File: src/rtl/ingress_stall_fifo.sv
// Dual-channel ingress buffer: two independent circular FIFOs feeding two
// stallable pipelines, with per-channel flush and saturating drop counters.

module ingress_stall_fifo_chan #(
    parameter int DATA_W = 32,
    parameter int DEPTH  = 4
) (
    input  logic                     clk,
    input  logic                     reset,
    input  logic [DATA_W-1:0]        in_data,
    input  logic                     in_valid,
    input  logic                     flush,
    input  logic                     stall,
    output logic                     in_ready,
    output logic [DATA_W-1:0]        out_data,
    output logic                     out_valid,
    output logic [$clog2(DEPTH):0]   level,
    output logic [7:0]               drop_cnt
);
    localparam int AW = $clog2(DEPTH);
    localparam int LW = AW + 1;

    logic [DATA_W-1:0] mem [DEPTH];
    logic [AW-1:0]     rd_ptr;
    logic [AW-1:0]     wr_ptr;
    logic [LW-1:0]     count;
    logic [7:0]        drops;
    logic              push;
    logic              pop;

    // Ready/valid come from registered occupancy only, so stall never
    // reaches the producer combinationally.
    always_comb begin
        in_ready  = (count != LW'(DEPTH));
        out_valid = (count != '0);
        push      = in_valid && in_ready;
        pop       = out_valid && !stall;
        out_data  = mem[rd_ptr];
        level     = count;
        drop_cnt  = drops;
    end

    always_ff @(posedge clk or posedge reset) begin
        if (reset) begin
            rd_ptr <= '0;
            wr_ptr <= '0;
            count  <= '0;
            drops  <= '0;
        end else begin
            if (in_valid && !in_ready && drops != '1)
                drops <= drops + 8'd1;
            if (flush) begin
                rd_ptr <= '0;
                wr_ptr <= '0;
                count  <= '0;
            end else begin
                if (push)
                    wr_ptr <= wr_ptr + AW'(1);
                if (pop)
                    rd_ptr <= rd_ptr + AW'(1);
                if (push && !pop)
                    count <= count + LW'(1);
                else if (pop && !push)
                    count <= count - LW'(1);
            end
        end
    end

    // Storage is not reset; occupancy alone defines what is valid.
    always_ff @(posedge clk) begin
        if (push && !flush && !reset)
            mem[wr_ptr] <= in_data;
    end
endmodule

module ingress_stall_fifo #(
    parameter int DATA_W = 32,
    parameter int DEPTH  = 4
) (
    input  logic                     clk,
    input  logic                     reset,
    input  logic [DATA_W-1:0]        ch1_in_data,
    input  logic [DATA_W-1:0]        ch2_in_data,
    input  logic [1:0]               in_valid,
    input  logic                     flush_1,
    input  logic                     flush_2,
    input  logic                     stall_1,
    input  logic                     stall_2,
    output logic [1:0]               in_ready,
    output logic [DATA_W-1:0]        ch1_out_data,
    output logic [DATA_W-1:0]        ch2_out_data,
    output logic [1:0]               out_valid,
    output logic [$clog2(DEPTH):0]   level_1,
    output logic [$clog2(DEPTH):0]   level_2,
    output logic [7:0]               drop_cnt_1,
    output logic [7:0]               drop_cnt_2
);
    ingress_stall_fifo_chan #(
        .DATA_W (DATA_W),
        .DEPTH  (DEPTH)
    ) u_ch1 (
        .clk       (clk),
        .reset     (reset),
        .in_data   (ch1_in_data),
        .in_valid  (in_valid[0]),
        .flush     (flush_1),
        .stall     (stall_1),
        .in_ready  (in_ready[0]),
        .out_data  (ch1_out_data),
        .out_valid (out_valid[0]),
        .level     (level_1),
        .drop_cnt  (drop_cnt_1)
    );

    ingress_stall_fifo_chan #(
        .DATA_W (DATA_W),
        .DEPTH  (DEPTH)
    ) u_ch2 (
        .clk       (clk),
        .reset     (reset),
        .in_data   (ch2_in_data),
        .in_valid  (in_valid[1]),
        .flush     (flush_2),
        .stall     (stall_2),
        .in_ready  (in_ready[1]),
        .out_data  (ch2_out_data),
        .out_valid (out_valid[1]),
        .level     (level_2),
        .drop_cnt  (drop_cnt_2)
    );
endmodule

File: config.mk
export PLATFORM = asap7
export DESIGN_NAME = ingress_stall_fifo
export DESIGN_NICKNAME = d
export VERILOG_FILES = /design/src/rtl/ingress_stall_fifo.sv
export SDC_FILE = /design/constraint.sdc
export NUM_CORES = 1
export LEC_CHECK = 0
export ABC_AREA = 1
export BUFFER_PORTS_ARGS = -buffer_cell BUFx2_ASAP7_75t_R
export CAP_MARGIN = 15
export CORE_MARGIN = 1
export CORE_UTILIZATION = 40
export CORNER = BC
export DETAILED_ROUTE_END_ITERATION = 8
export GPL_TIMING_DRIVEN = 0
export SYNTH_ARGS = -nofsm -noshare
export SYNTH_HDL_FRONTEND = slang
export SYNTH_HIERARCHICAL = 1
export SYNTH_MINIMUM_KEEP_SIZE = 0
export SYNTH_SLANG_ARGS = --single-unit
File: constraint.sdc
# times in ps, capacitances in fF
create_clock -name clk -period 180 [get_ports clk]
set_clock_uncertainty 5 [all_clocks]
set_input_delay 36 -clock clk [delete_from_list [all_inputs] [get_ports clk]]
set_output_delay 36 -clock clk [all_outputs]
set_load 2 [all_outputs]
==> results.cfg, run 1 <==
[run_status]
status = finished with violations
violations = setup timing

[floorplanning]
io-pin-count = 162
dieWidth_um = 24.4
core_area_um2 = 494
start_util_pct = 40.5
num_rows = 82
die_h_um = 24.4
fp.dieArea_um2 = 594

[timing]
final_max_slew_viol_count = 0
rsz0062_at_grt = true
hold_ws_ps = 6.44
maxSlewHeadroom_pct = 72.7
max_freq_ghz = 3.74
final.setup.tns_ps = -12752
setup_slack_ps = -87.3
period_needed_ps = 267
worst_pin_slew_ps = 87.4
period_share_pct = 148
setup_violations = 351
hold_violations = 0

[setup_path]
crit_path_start_kind = register
slowest_delay_ps = 52
worstSetupPathType = register to primary output
endpoint_kind = primary output
worstPathCellList = BUFx6f > INVx8 > BUFx6f > AO21x1 > AO21x1 > NAND2x1 > BUFx3
worstPathArrival_ps = 226
cp_max_fo = 7
worst_path_max_delay_cell = DFFASRHQNx1
critPathRequiredTime_ps = 139
timing.rr.start = u_ch2/level[0]
crit_family = buffers and inverters
critPathBufInv = 4
startpoint = u_ch1/rd_ptr[0]

[synthesis]
yosysTopAreaCell = DFFHQNx1
synth_area_leaders = DFFHQNx1 (37%), AO21x1 (21%), OAI21x1 (16%)
syn_avg_cell_area_um2 = 0.133
yosys_warnings = 34
synth_seq_cells = 286
synth_top_area_share_pct = 37.3
syn_area_um2 = 200
ys_seq_area_share_pct = 43.0
netlist_instances = 1506
yosysUniqueCellTypes = 26

[pwr]
vdd_drop_max_mv = 14.3
p_leak_nw = 176
p_per_area_mw_per_mm2 = 46800

[placed_design]
gp_congestion = 0.557
port_buffers = 161
post-place-ws_ps = -35.1
post-dp-hpwl_um = 3360

[route]
wire_per_inst_um = 2.40
wirelength_um = 5270
dr.pass1.iters = 4
drc = 0
first_iter_violations = 281
drtAntennaViolNets = 0
via_per_inst = 7.30
vias = 16000

[global_routing]
grt_pass1_vias = 14600
grtUsageTotal_pct = 10.4
overflow = 0
grt_max_degree = 25
grt_pass1_wl_um = 7890

[clock_network]
insertion_delay_ps = 67
clock_path_buffers = 3
cts_buffers = 17
clock-sinks = 286
cts_tree = built
cts-root-buf = BUFx8
path_clk_slew_ps = 14
cts-htree-levels = 1

[cells_and_area]
fin_util_pct = 53.4
syn_to_final_growth_pct = 31.7
drive_gt1_share_pct = 35.7
finalNetCount = 2091
num_antenna_cells = 0

[min_path]
hp-class = primary input to register
min-delay-start = in_valid[1]

[flow_run]
cap_violations = 0
==> flip-flops by register name, summed over array words and instances (netlist names) <==
| signal | count |
|---|---|
| u_ch2/wr_ptr | 2 |
| u_ch1/drop_cnt | 8 |
| u_ch2/rd_ptr | 2 |
| u_ch1/level | 3 |
| u_ch1/wr_ptr | 2 |
| u_ch1/mem | 128 |
| u_ch1/rd_ptr | 2 |
| u_ch2/level | 3 |
| u_ch2/mem | 128 |
| u_ch2/drop_cnt | 8 |
==> synthesized netlist by cell type (all sizes together) <==
master	count
AND2	8
NOR2	26
DFFHQN	256
INV	110
AOI211	2
AND3	16
TIEHI	2
OA21	2
XOR2	10
AOI21	12
BUF	118
NAND3	2
DFFASRHQN	30
OAI21	276
NAND2	118
AO21	518
==> stage by stage <==
stage	total power, W	std cells	instance area [um2]
6_report	0.0123	2193	264
5_1_grt	0.0127	2193	264
4_1_cts	0.0122	2166	260
3_5_place_dp	0.00957	1859	219
3_3_place_gp	0.00953	1859	219
2_1_floorplan	0.00862	1534	203
==> logic make-up (layout without fill, tap and decap cells) <==
| family | Yosys count | after routing | share of synthesized area (%) |
|---|---|---|---|
| other | 2 | 30 | 0.0437 |
| XOR/XNOR | 10 | 10 | 0.816 |
| buffers and inverters | 228 | 723 | 8.06 |
| AND/OR/NAND/NOR | 170 | 170 | 8.15 |
| flip-flops | 286 | 286 | 43.0 |
| AO/OA/AOI/OAI | 810 | 810 | 40.0 |
==> layout by cell type (no fill, tap or decap) <==
master       instances
AND3x4               6
INVx5                3
OA21x2               2
BUFx24               1
NAND3x1              1
INVx4                7
INVx3                4
OAI21x1            276
BUFx8                3
BUFx3              176
NOR2x1              23
INVx2               17
NAND2x1             98
AND2x2               4
BUFx16f             14
BUFx12f             32
AO21x2              34
BUFx6f             108
BUFx2              257
NOR2x2               3
AO21x1             484
AOI21x1             12
DFFASRHQNx1         30
XOR2x2               8
XOR2x1               2
DFFHQNx1           256
INVx6                2
NAND2x2             20
AOI211x1             2
AND2x4               4
BUFx12               4
NAND3x2              1
BUFx4f              12
AND3x1              10
TIEHIx1             30
INVx8                3
INVx1               80
==> final timing paths <==
check,slack [ps],to,cells after the start
max in group asynchronous,127,u_ch2/level[2],3
min in group asynchronous,14,u_ch1/level[2],3
min reg2reg,38,u_ch1/mem[3][19],2
min,6,u_ch2/wr_ptr[0],5
max,-87,ch1_out_data[22],7
max reg2reg,-38,u_ch2/mem[3][25],9
==> cell type report <==
class	instances	area, um2
Tie cell	30	1.31
Timing Repair Buffer	464	43.3
Fill cell	2493	230
Inverter	110	5.82
Sequential cell	286	86.0
Tap cell	164	4.78
Buffer	118	16.1
Clock inverter	4	0.408
Timing Repair inverter	2	0.146
Multi-Input combinational cell	990	99.0
Clock buffer	25	6.65
==> worst reg2reg max path, stage by stage, from the launching register on <==
cell,delay (ps)
DFFASRHQNx1,46
BUFx3,20
NAND2x2,10
OAI21x1,14
INVx4,10
AND3x4,25
BUFx6f,18
NAND2x2,17
BUFx6f,25
OAI21x1,12
==> routing by layer <==
layer	wire, um	vias to the layer above	GRT usage [%]
M5	127	0	1.68
M6	0	0	0
M1	-	6117	-
M7	0	-	0
M3	2460	879	20.6
M4	454	114	2.16
M2	2230	8905	26.3
==> power breakdown <==
group / total, W / switching, W / leakage, nW / internal, W
combinational: 0.00565 / 0.00264 / 128 / 0.00301
clock: 0.00195 / 0.000892 / 6.89 / 0.00105
sequential: 0.00474 / 0.000558 / 40.4 / 0.00418
total: 0.0123 / 0.00409 / 176 / 0.00824
==> repair_timing <==
action,4_1_cts,5_1_grt
resized for setup,361,43
gates cloned,48,4
setup buffers,95,29
hold endpoints to repair,271,2
hold buffers,136,1
setup endpoints to repair,360,372
pin swaps,197,120
No activity file was read; power rests on OpenSTA's default activity.
==> run 2, diff against run 1 <==
==> constraint.sdc (replaced) <==
# times in ps, capacitances in fF
create_clock -name clk -period 305 [get_ports clk]
set_clock_uncertainty 5 [all_clocks]
set_input_delay 61 -clock clk [delete_from_list [all_inputs] [get_ports clk]]
set_output_delay 61 -clock clk [all_outputs]
set_load 2 [all_outputs]
==> run 2 against run 1 <==
Total power is 46% lower. Largest power group is now sequential cells. Worst setup slack better by 95 ps. Core utilization is 7.6 points lower. The run now ends clean. Global-route usage is 1.2 points lower. Design area is 14% lower. Wire length is 12% lower.
==> results.cfg, run 2 (synthesis results as in run 1) <==
[run_status]
status = completed

[placed_design]
post-dp-hpwl_um = 3330
dpl_cell_area_um2 = 218
port_buffers = 161
gp_congestion = 0.547

[route]
wirelength_um = 4660
via_per_inst = 7.56
drc = 0
dr.pass1.iters = 4
vias = 14300
first_iter_violations = 250
wire_per_inst_um = 2.46
drtAntennaViolNets = 0

[clock_network]
cts-htree-levels = 1
cts_buffers = 17
cts-root-buf = BUFx8
clock_path_buffers = 3
path_clk_slew_ps = 16
cts_tree = built
insertion_delay_ps = 68
clock-sinks = 286

[cells_and_area]
syn_to_final_growth_pct = 13.0
drive_gt1_share_pct = 23.2
final_cell_mix = AO21x1 (484), OAI21x1 (276), DFFHQNx1 (256)
final_cell_area_um2 = 226
final_common_cell = AO21x1
finalNetCount = 1795
top_regs = u_ch1/mem: 128 flops, u_ch2/mem: 128 flops
num_antenna_cells = 0

[floorplanning]
dieWidth_um = 24.4
core_area_um2 = 494
io-pin-count = 162
start_util_pct = 40.5
num_rows = 82
die_h_um = 24.4
fp.dieArea_um2 = 594

[pwr]
vdd_drop_max_mv = 9.54
p_leak_nw = 129
p_per_area_mw_per_mm2 = 29600

[global_routing]
grt_pass1_vias = 13200
grtUsageTotal_pct = 9.22
overflow = 0
grt_pass1_wl_um = 7040
grt_max_degree = 25

[timing]
period_share_pct = 97.4
setup_violations = 0
maxSlewHeadroom_pct = 73.5
worst_pin_slew_ps = 84.7
final_max_slew_viol_count = 0
final.setup.tns_ps = 0
max_freq_ghz = 3.36
rsz0062_at_grt = false
hold_violations = 0
period_needed_ps = 297

[flow_run]
cap_violations = 0

[setup_path]
ff2ff_path_depth = 7
critPathRequiredTime_ps = 239
endpoint_kind = primary output
worstSetupPathType = register to primary output
crit_path_start_kind = register
worstPathArrival_ps = 231
cp_max_fo = 10

[min_path]
whs_path_depth = 3
hp-class = primary input to register
==> run 2: cell count changes in the layout (fill, tap and decap cells not counted), moves of 12 or more <==
cell	before	now
NAND2x1	98	110
BUFx6f	108	30
NAND2x2	20	8
BUFx2	257	222
BUFx12f	32	2
BUFx3	176	31
INVx1	80	93
==> run 2: power breakdown <==
group	internal, W	switching [W]	leakage (nW)
Sequential	0.00246	0.000330	40.4
Clock	0.000577	0.000525	6.39
Combinational	0.00140	0.00141	82.2
Total	0.00444	0.00226	129
==> run 2: timing repair <==
| item | in CTS | in global routing |
|---|---|---|
| endpoints found under the setup margin | 58 | 58 |
| cloned | 0 | 3 |
| resized for setup | 19 | 14 |
| hold buffers | 0 | 0 |
| pin swaps | 0 | 1 |
| setup buffers | 0 | 8 |
==> run 2: routing by layer <==
layer  vias to the layer above  GRT usage [%]  wire length, um
M3                         713           17.7             2140
M1                        5526              -                -
M7                           -              0                0
M4                         126           2.73              437
M5                           0           1.64              117
M2                        7974           23.1             1970
M6                           0              0                0
==> run 2: area by class of cell <==
type | instances | area (um2)
inverter | 110 | 5.16
clock buffer | 26 | 6.30
sequential | 286 | 86.0
tie | 30 | 1.31
timing repair buffer | 170 | 12.6
buffer | 116 | 11.4
timing repair inverter | 2 | 0.102
clock inverter | 3 | 0.539
fill | 2608 | 268
multi-input combinational | 990 | 97.9
tap | 164 | 4.78
==> run 2: stage by stage <==
step	total power, W	utilization (%)	setup slack [ps]	hold slack [ps]	instances
after global routing	0.00692	45.8	0.415	3.99	1897
after floorplan	0.00508	-	97.6	36.6	1534
after global placement	0.00560	44.1	58.4	37.3	1859
final	0.00670	45.8	7.79	8.70	1897
after CTS	0.00671	45.6	0.225	4.71	1888
after detailed placement	0.00563	44.1	59.4	37.6	1859
==> run 2: path summary, 6_finish.rpt <==
path / start / to / slack, ps
hold / removal: ch2_in_data[26] / u_ch2/mem[0][26] / 9
min in group asynchronous: reset / u_ch1/wr_ptr[1] / 33
setup reg to reg: u_ch1/level[1] / u_ch1/mem[2][14] / 79
max in group asynchronous: reset / u_ch2/level[1] / 229
setup / recovery: u_ch2/rd_ptr[1] / ch2_out_data[16] / 8
hold reg to reg: u_ch1/mem[3][27] / u_ch1/mem[3][27] / 38
==> run 2: worst max-delay path: stages (launching register included) <==
cell and delay [ps]:
DFFASRHQNx1 40, BUFx3 20, INVx3 12, BUFx4f 20, AO21x1 18, AO21x1 18, NAND2x1 13, BUFx2 18
==> run 3, diff against run 2 <==
--- a/config.mk
+++ b/config.mk
@@ -11,6 +11,7 @@
 export CORE_MARGIN = 1
 export CORE_UTILIZATION = 40
 export CORNER = BC
+export CTS_BUF_LIST = BUFx4_ASAP7_75t_R BUFx8_ASAP7_75t_R
 export DETAILED_ROUTE_END_ITERATION = 8
 export GPL_TIMING_DRIVEN = 0
 export SYNTH_ARGS = -nofsm -noshare
==> run 3 against run 2 <==
Cell count grew 1.6%. Maximum frequency rose by 0.44%. First-iteration DRC count fell by 11%. Core utilization rose by 0.43 points. Worst setup slack improved by 1.3 ps. Design area is 0.93% higher. Via count grew 0.46%. Register-to-register slack better by 6 ps. Non-clock buffer count shrank 3.
==> results.cfg, run 3 (synthesis results as in run 1) <==
[floorplanning]
io-pin-count = 162
die_h_um = 24.4
fp.dieArea_um2 = 594
num_rows = 82
start_util_pct = 40.5
core_area_um2 = 494
dieWidth_um = 24.4

[timing]
period_share_pct = 97.0
final_max_slew_viol_count = 0
rsz0062_at_grt = false
max_freq_ghz = 3.38
hold_ws_ps = 14.8
worst_pin_slew_ps = 83.3
maxSlewHeadroom_pct = 74.0
final.setup.tns_ps = 0
period_needed_ps = 296
hold_violations = 0
setup_violations = 0

[cells_and_area]
final_cell_mix = AO21x1 (484), OAI21x1 (276), DFFHQNx1 (256)
syn_to_final_growth_pct = 14.0
fin_util_pct = 46.2
top_regs = u_ch1/mem: 128 flops, u_ch2/mem: 128 flops
final_common_cell = AO21x1
num_antenna_cells = 0
drive_gt1_share_pct = 24.5
finalNetCount = 1810
stdcell_count = 1927

[pwr]
p_sw_w = 0.00227
p_per_area_mw_per_mm2 = 30200
vdd_drop_max_mv = 8.61
p_seq_share_pct = 40.7
power_w = 0.00689
power.internal_w = 0.00462
p_clk_share_pct = 18.8
pwr-share-comb_pct = 40.4
swShare_pct = 32.9
p_leak_nw = 130

[route]
wire_per_inst_um = 2.42
first_iter_violations = 223
wirelength_um = 4670
drc = 0
drtAntennaViolNets = 0
vias = 14400
via_per_inst = 7.48
dr.pass1.iters = 6

[placed_design]
gp_congestion = 0.547
port_buffers = 161
post-dp-hpwl_um = 3330
dp_cells = 1859

[setup_path]
cp_max_fo = 10
ff2ff_path_depth = 7
r2r_slack_ps = 85
critPathRequiredTime_ps = 239
worstReg2RegEnd = u_ch1/mem[2][14]
crit_path_start_kind = register
worstPathArrival_ps = 230
endpoint_kind = primary output
worstSetupPathType = register to primary output
timing.rr.start = u_ch1/level[1]

[global_routing]
grt_pass1_wl_um = 7110
grt_max_degree = 25
grt_pass1_vias = 13300
overflow = 0
grtUsageTotal_pct = 9.40

[min_path]
hp-class = primary input to register
whs_path_depth = 3
min-delay-start = ch1_in_data[16]
holdPathEnd = u_ch1/mem[0][16]

[clock_network]
cts-htree-levels = 2
cts-root-buf = BUFx8
cts_tree = built
holdBufCountCts = 0
path_clk_slew_ps = 12
insertion_delay_ps = 64
clock_path_buffers = 3
cts_buffers = 37
clock-sinks = 286

[flow_run]
cap_violations = 0

[run_status]
status = completed
[run 3: cell type report]
type	instances	area (um2)
fill	2629	266
clock inverter	7	0.467
tie	30	1.31
inverter	110	5.15
timing repair buffer	165	12.1
sequential	286	86.0
multi-input combinational	990	97.9
tap	164	4.78
buffer	118	11.4
clock buffer	57	9.10
[run 3: power groups by stage]
stage	logic, W	clock network, W	registers (W)
floorplan	0.00227	0	0.00281
global placement	0.00276	0	0.00284
detailed placement	0.00278	0	0.00285
CTS	0.00279	0.00132	0.00280
global route	0.00292	0.00137	0.00284
finish	0.00279	0.00130	0.00280
[run 3: routing by layer]
| metal | track usage [%] | vias up | share of wire, % | routed length [um] |
|---|---|---|---|---|
| M7 | 0 | - | 0 | 0 |
| M2 | 23.1 | 7971 | 42 | 1960 |
| M3 | 17.6 | 713 | 45 | 2120 |
| M6 | 0 | 0 | 0 | 0 |
| M1 | - | 5571 | - | - |
| M5 | 2.25 | 0 | 3.3 | 153 |
| M4 | 3.23 | 150 | 9.6 | 447 |
[run 3: critical path, stage by stage (launching register included)]
cell and delay (ps):
DFFASRHQNx1 39, BUFx3 20, INVx2 13, BUFx3 22, AO21x1 19, AO21x1 19, NAND2x1 13, BUFx2 17
[run 3: worst max path at each step]
stage,from,end
floorplan,u_ch1/rd_ptr[1],ch1_out_data[22]
global placement,u_ch2/rd_ptr[1],ch2_out_data[18]
detailed placement,u_ch2/rd_ptr[1],ch2_out_data[18]
CTS,u_ch1/rd_ptr[1],ch1_out_data[30]
global route,u_ch2/rd_ptr[0],ch2_out_data[17]
finish,u_ch2/rd_ptr[1],ch2_out_data[16]
[run 3: what timing repair did]
item | CTS | global route
setup buffers | 0 | 4
setup endpoints to repair | 58 | 55
gates resized for setup | 12 | 14
pin swaps | 0 | 0
[run 3: per-stage QoR]
| step | area (um2) | setup slack, ps |
|---|---|---|
| floorplan | 201 | 97.6 |
| global route | 228 | 0.371 |
| finish | 228 | 9.08 |
| detailed placement | 218 | 59.4 |
| global placement | 218 | 58.4 |
| CTS | 228 | 0.224 |
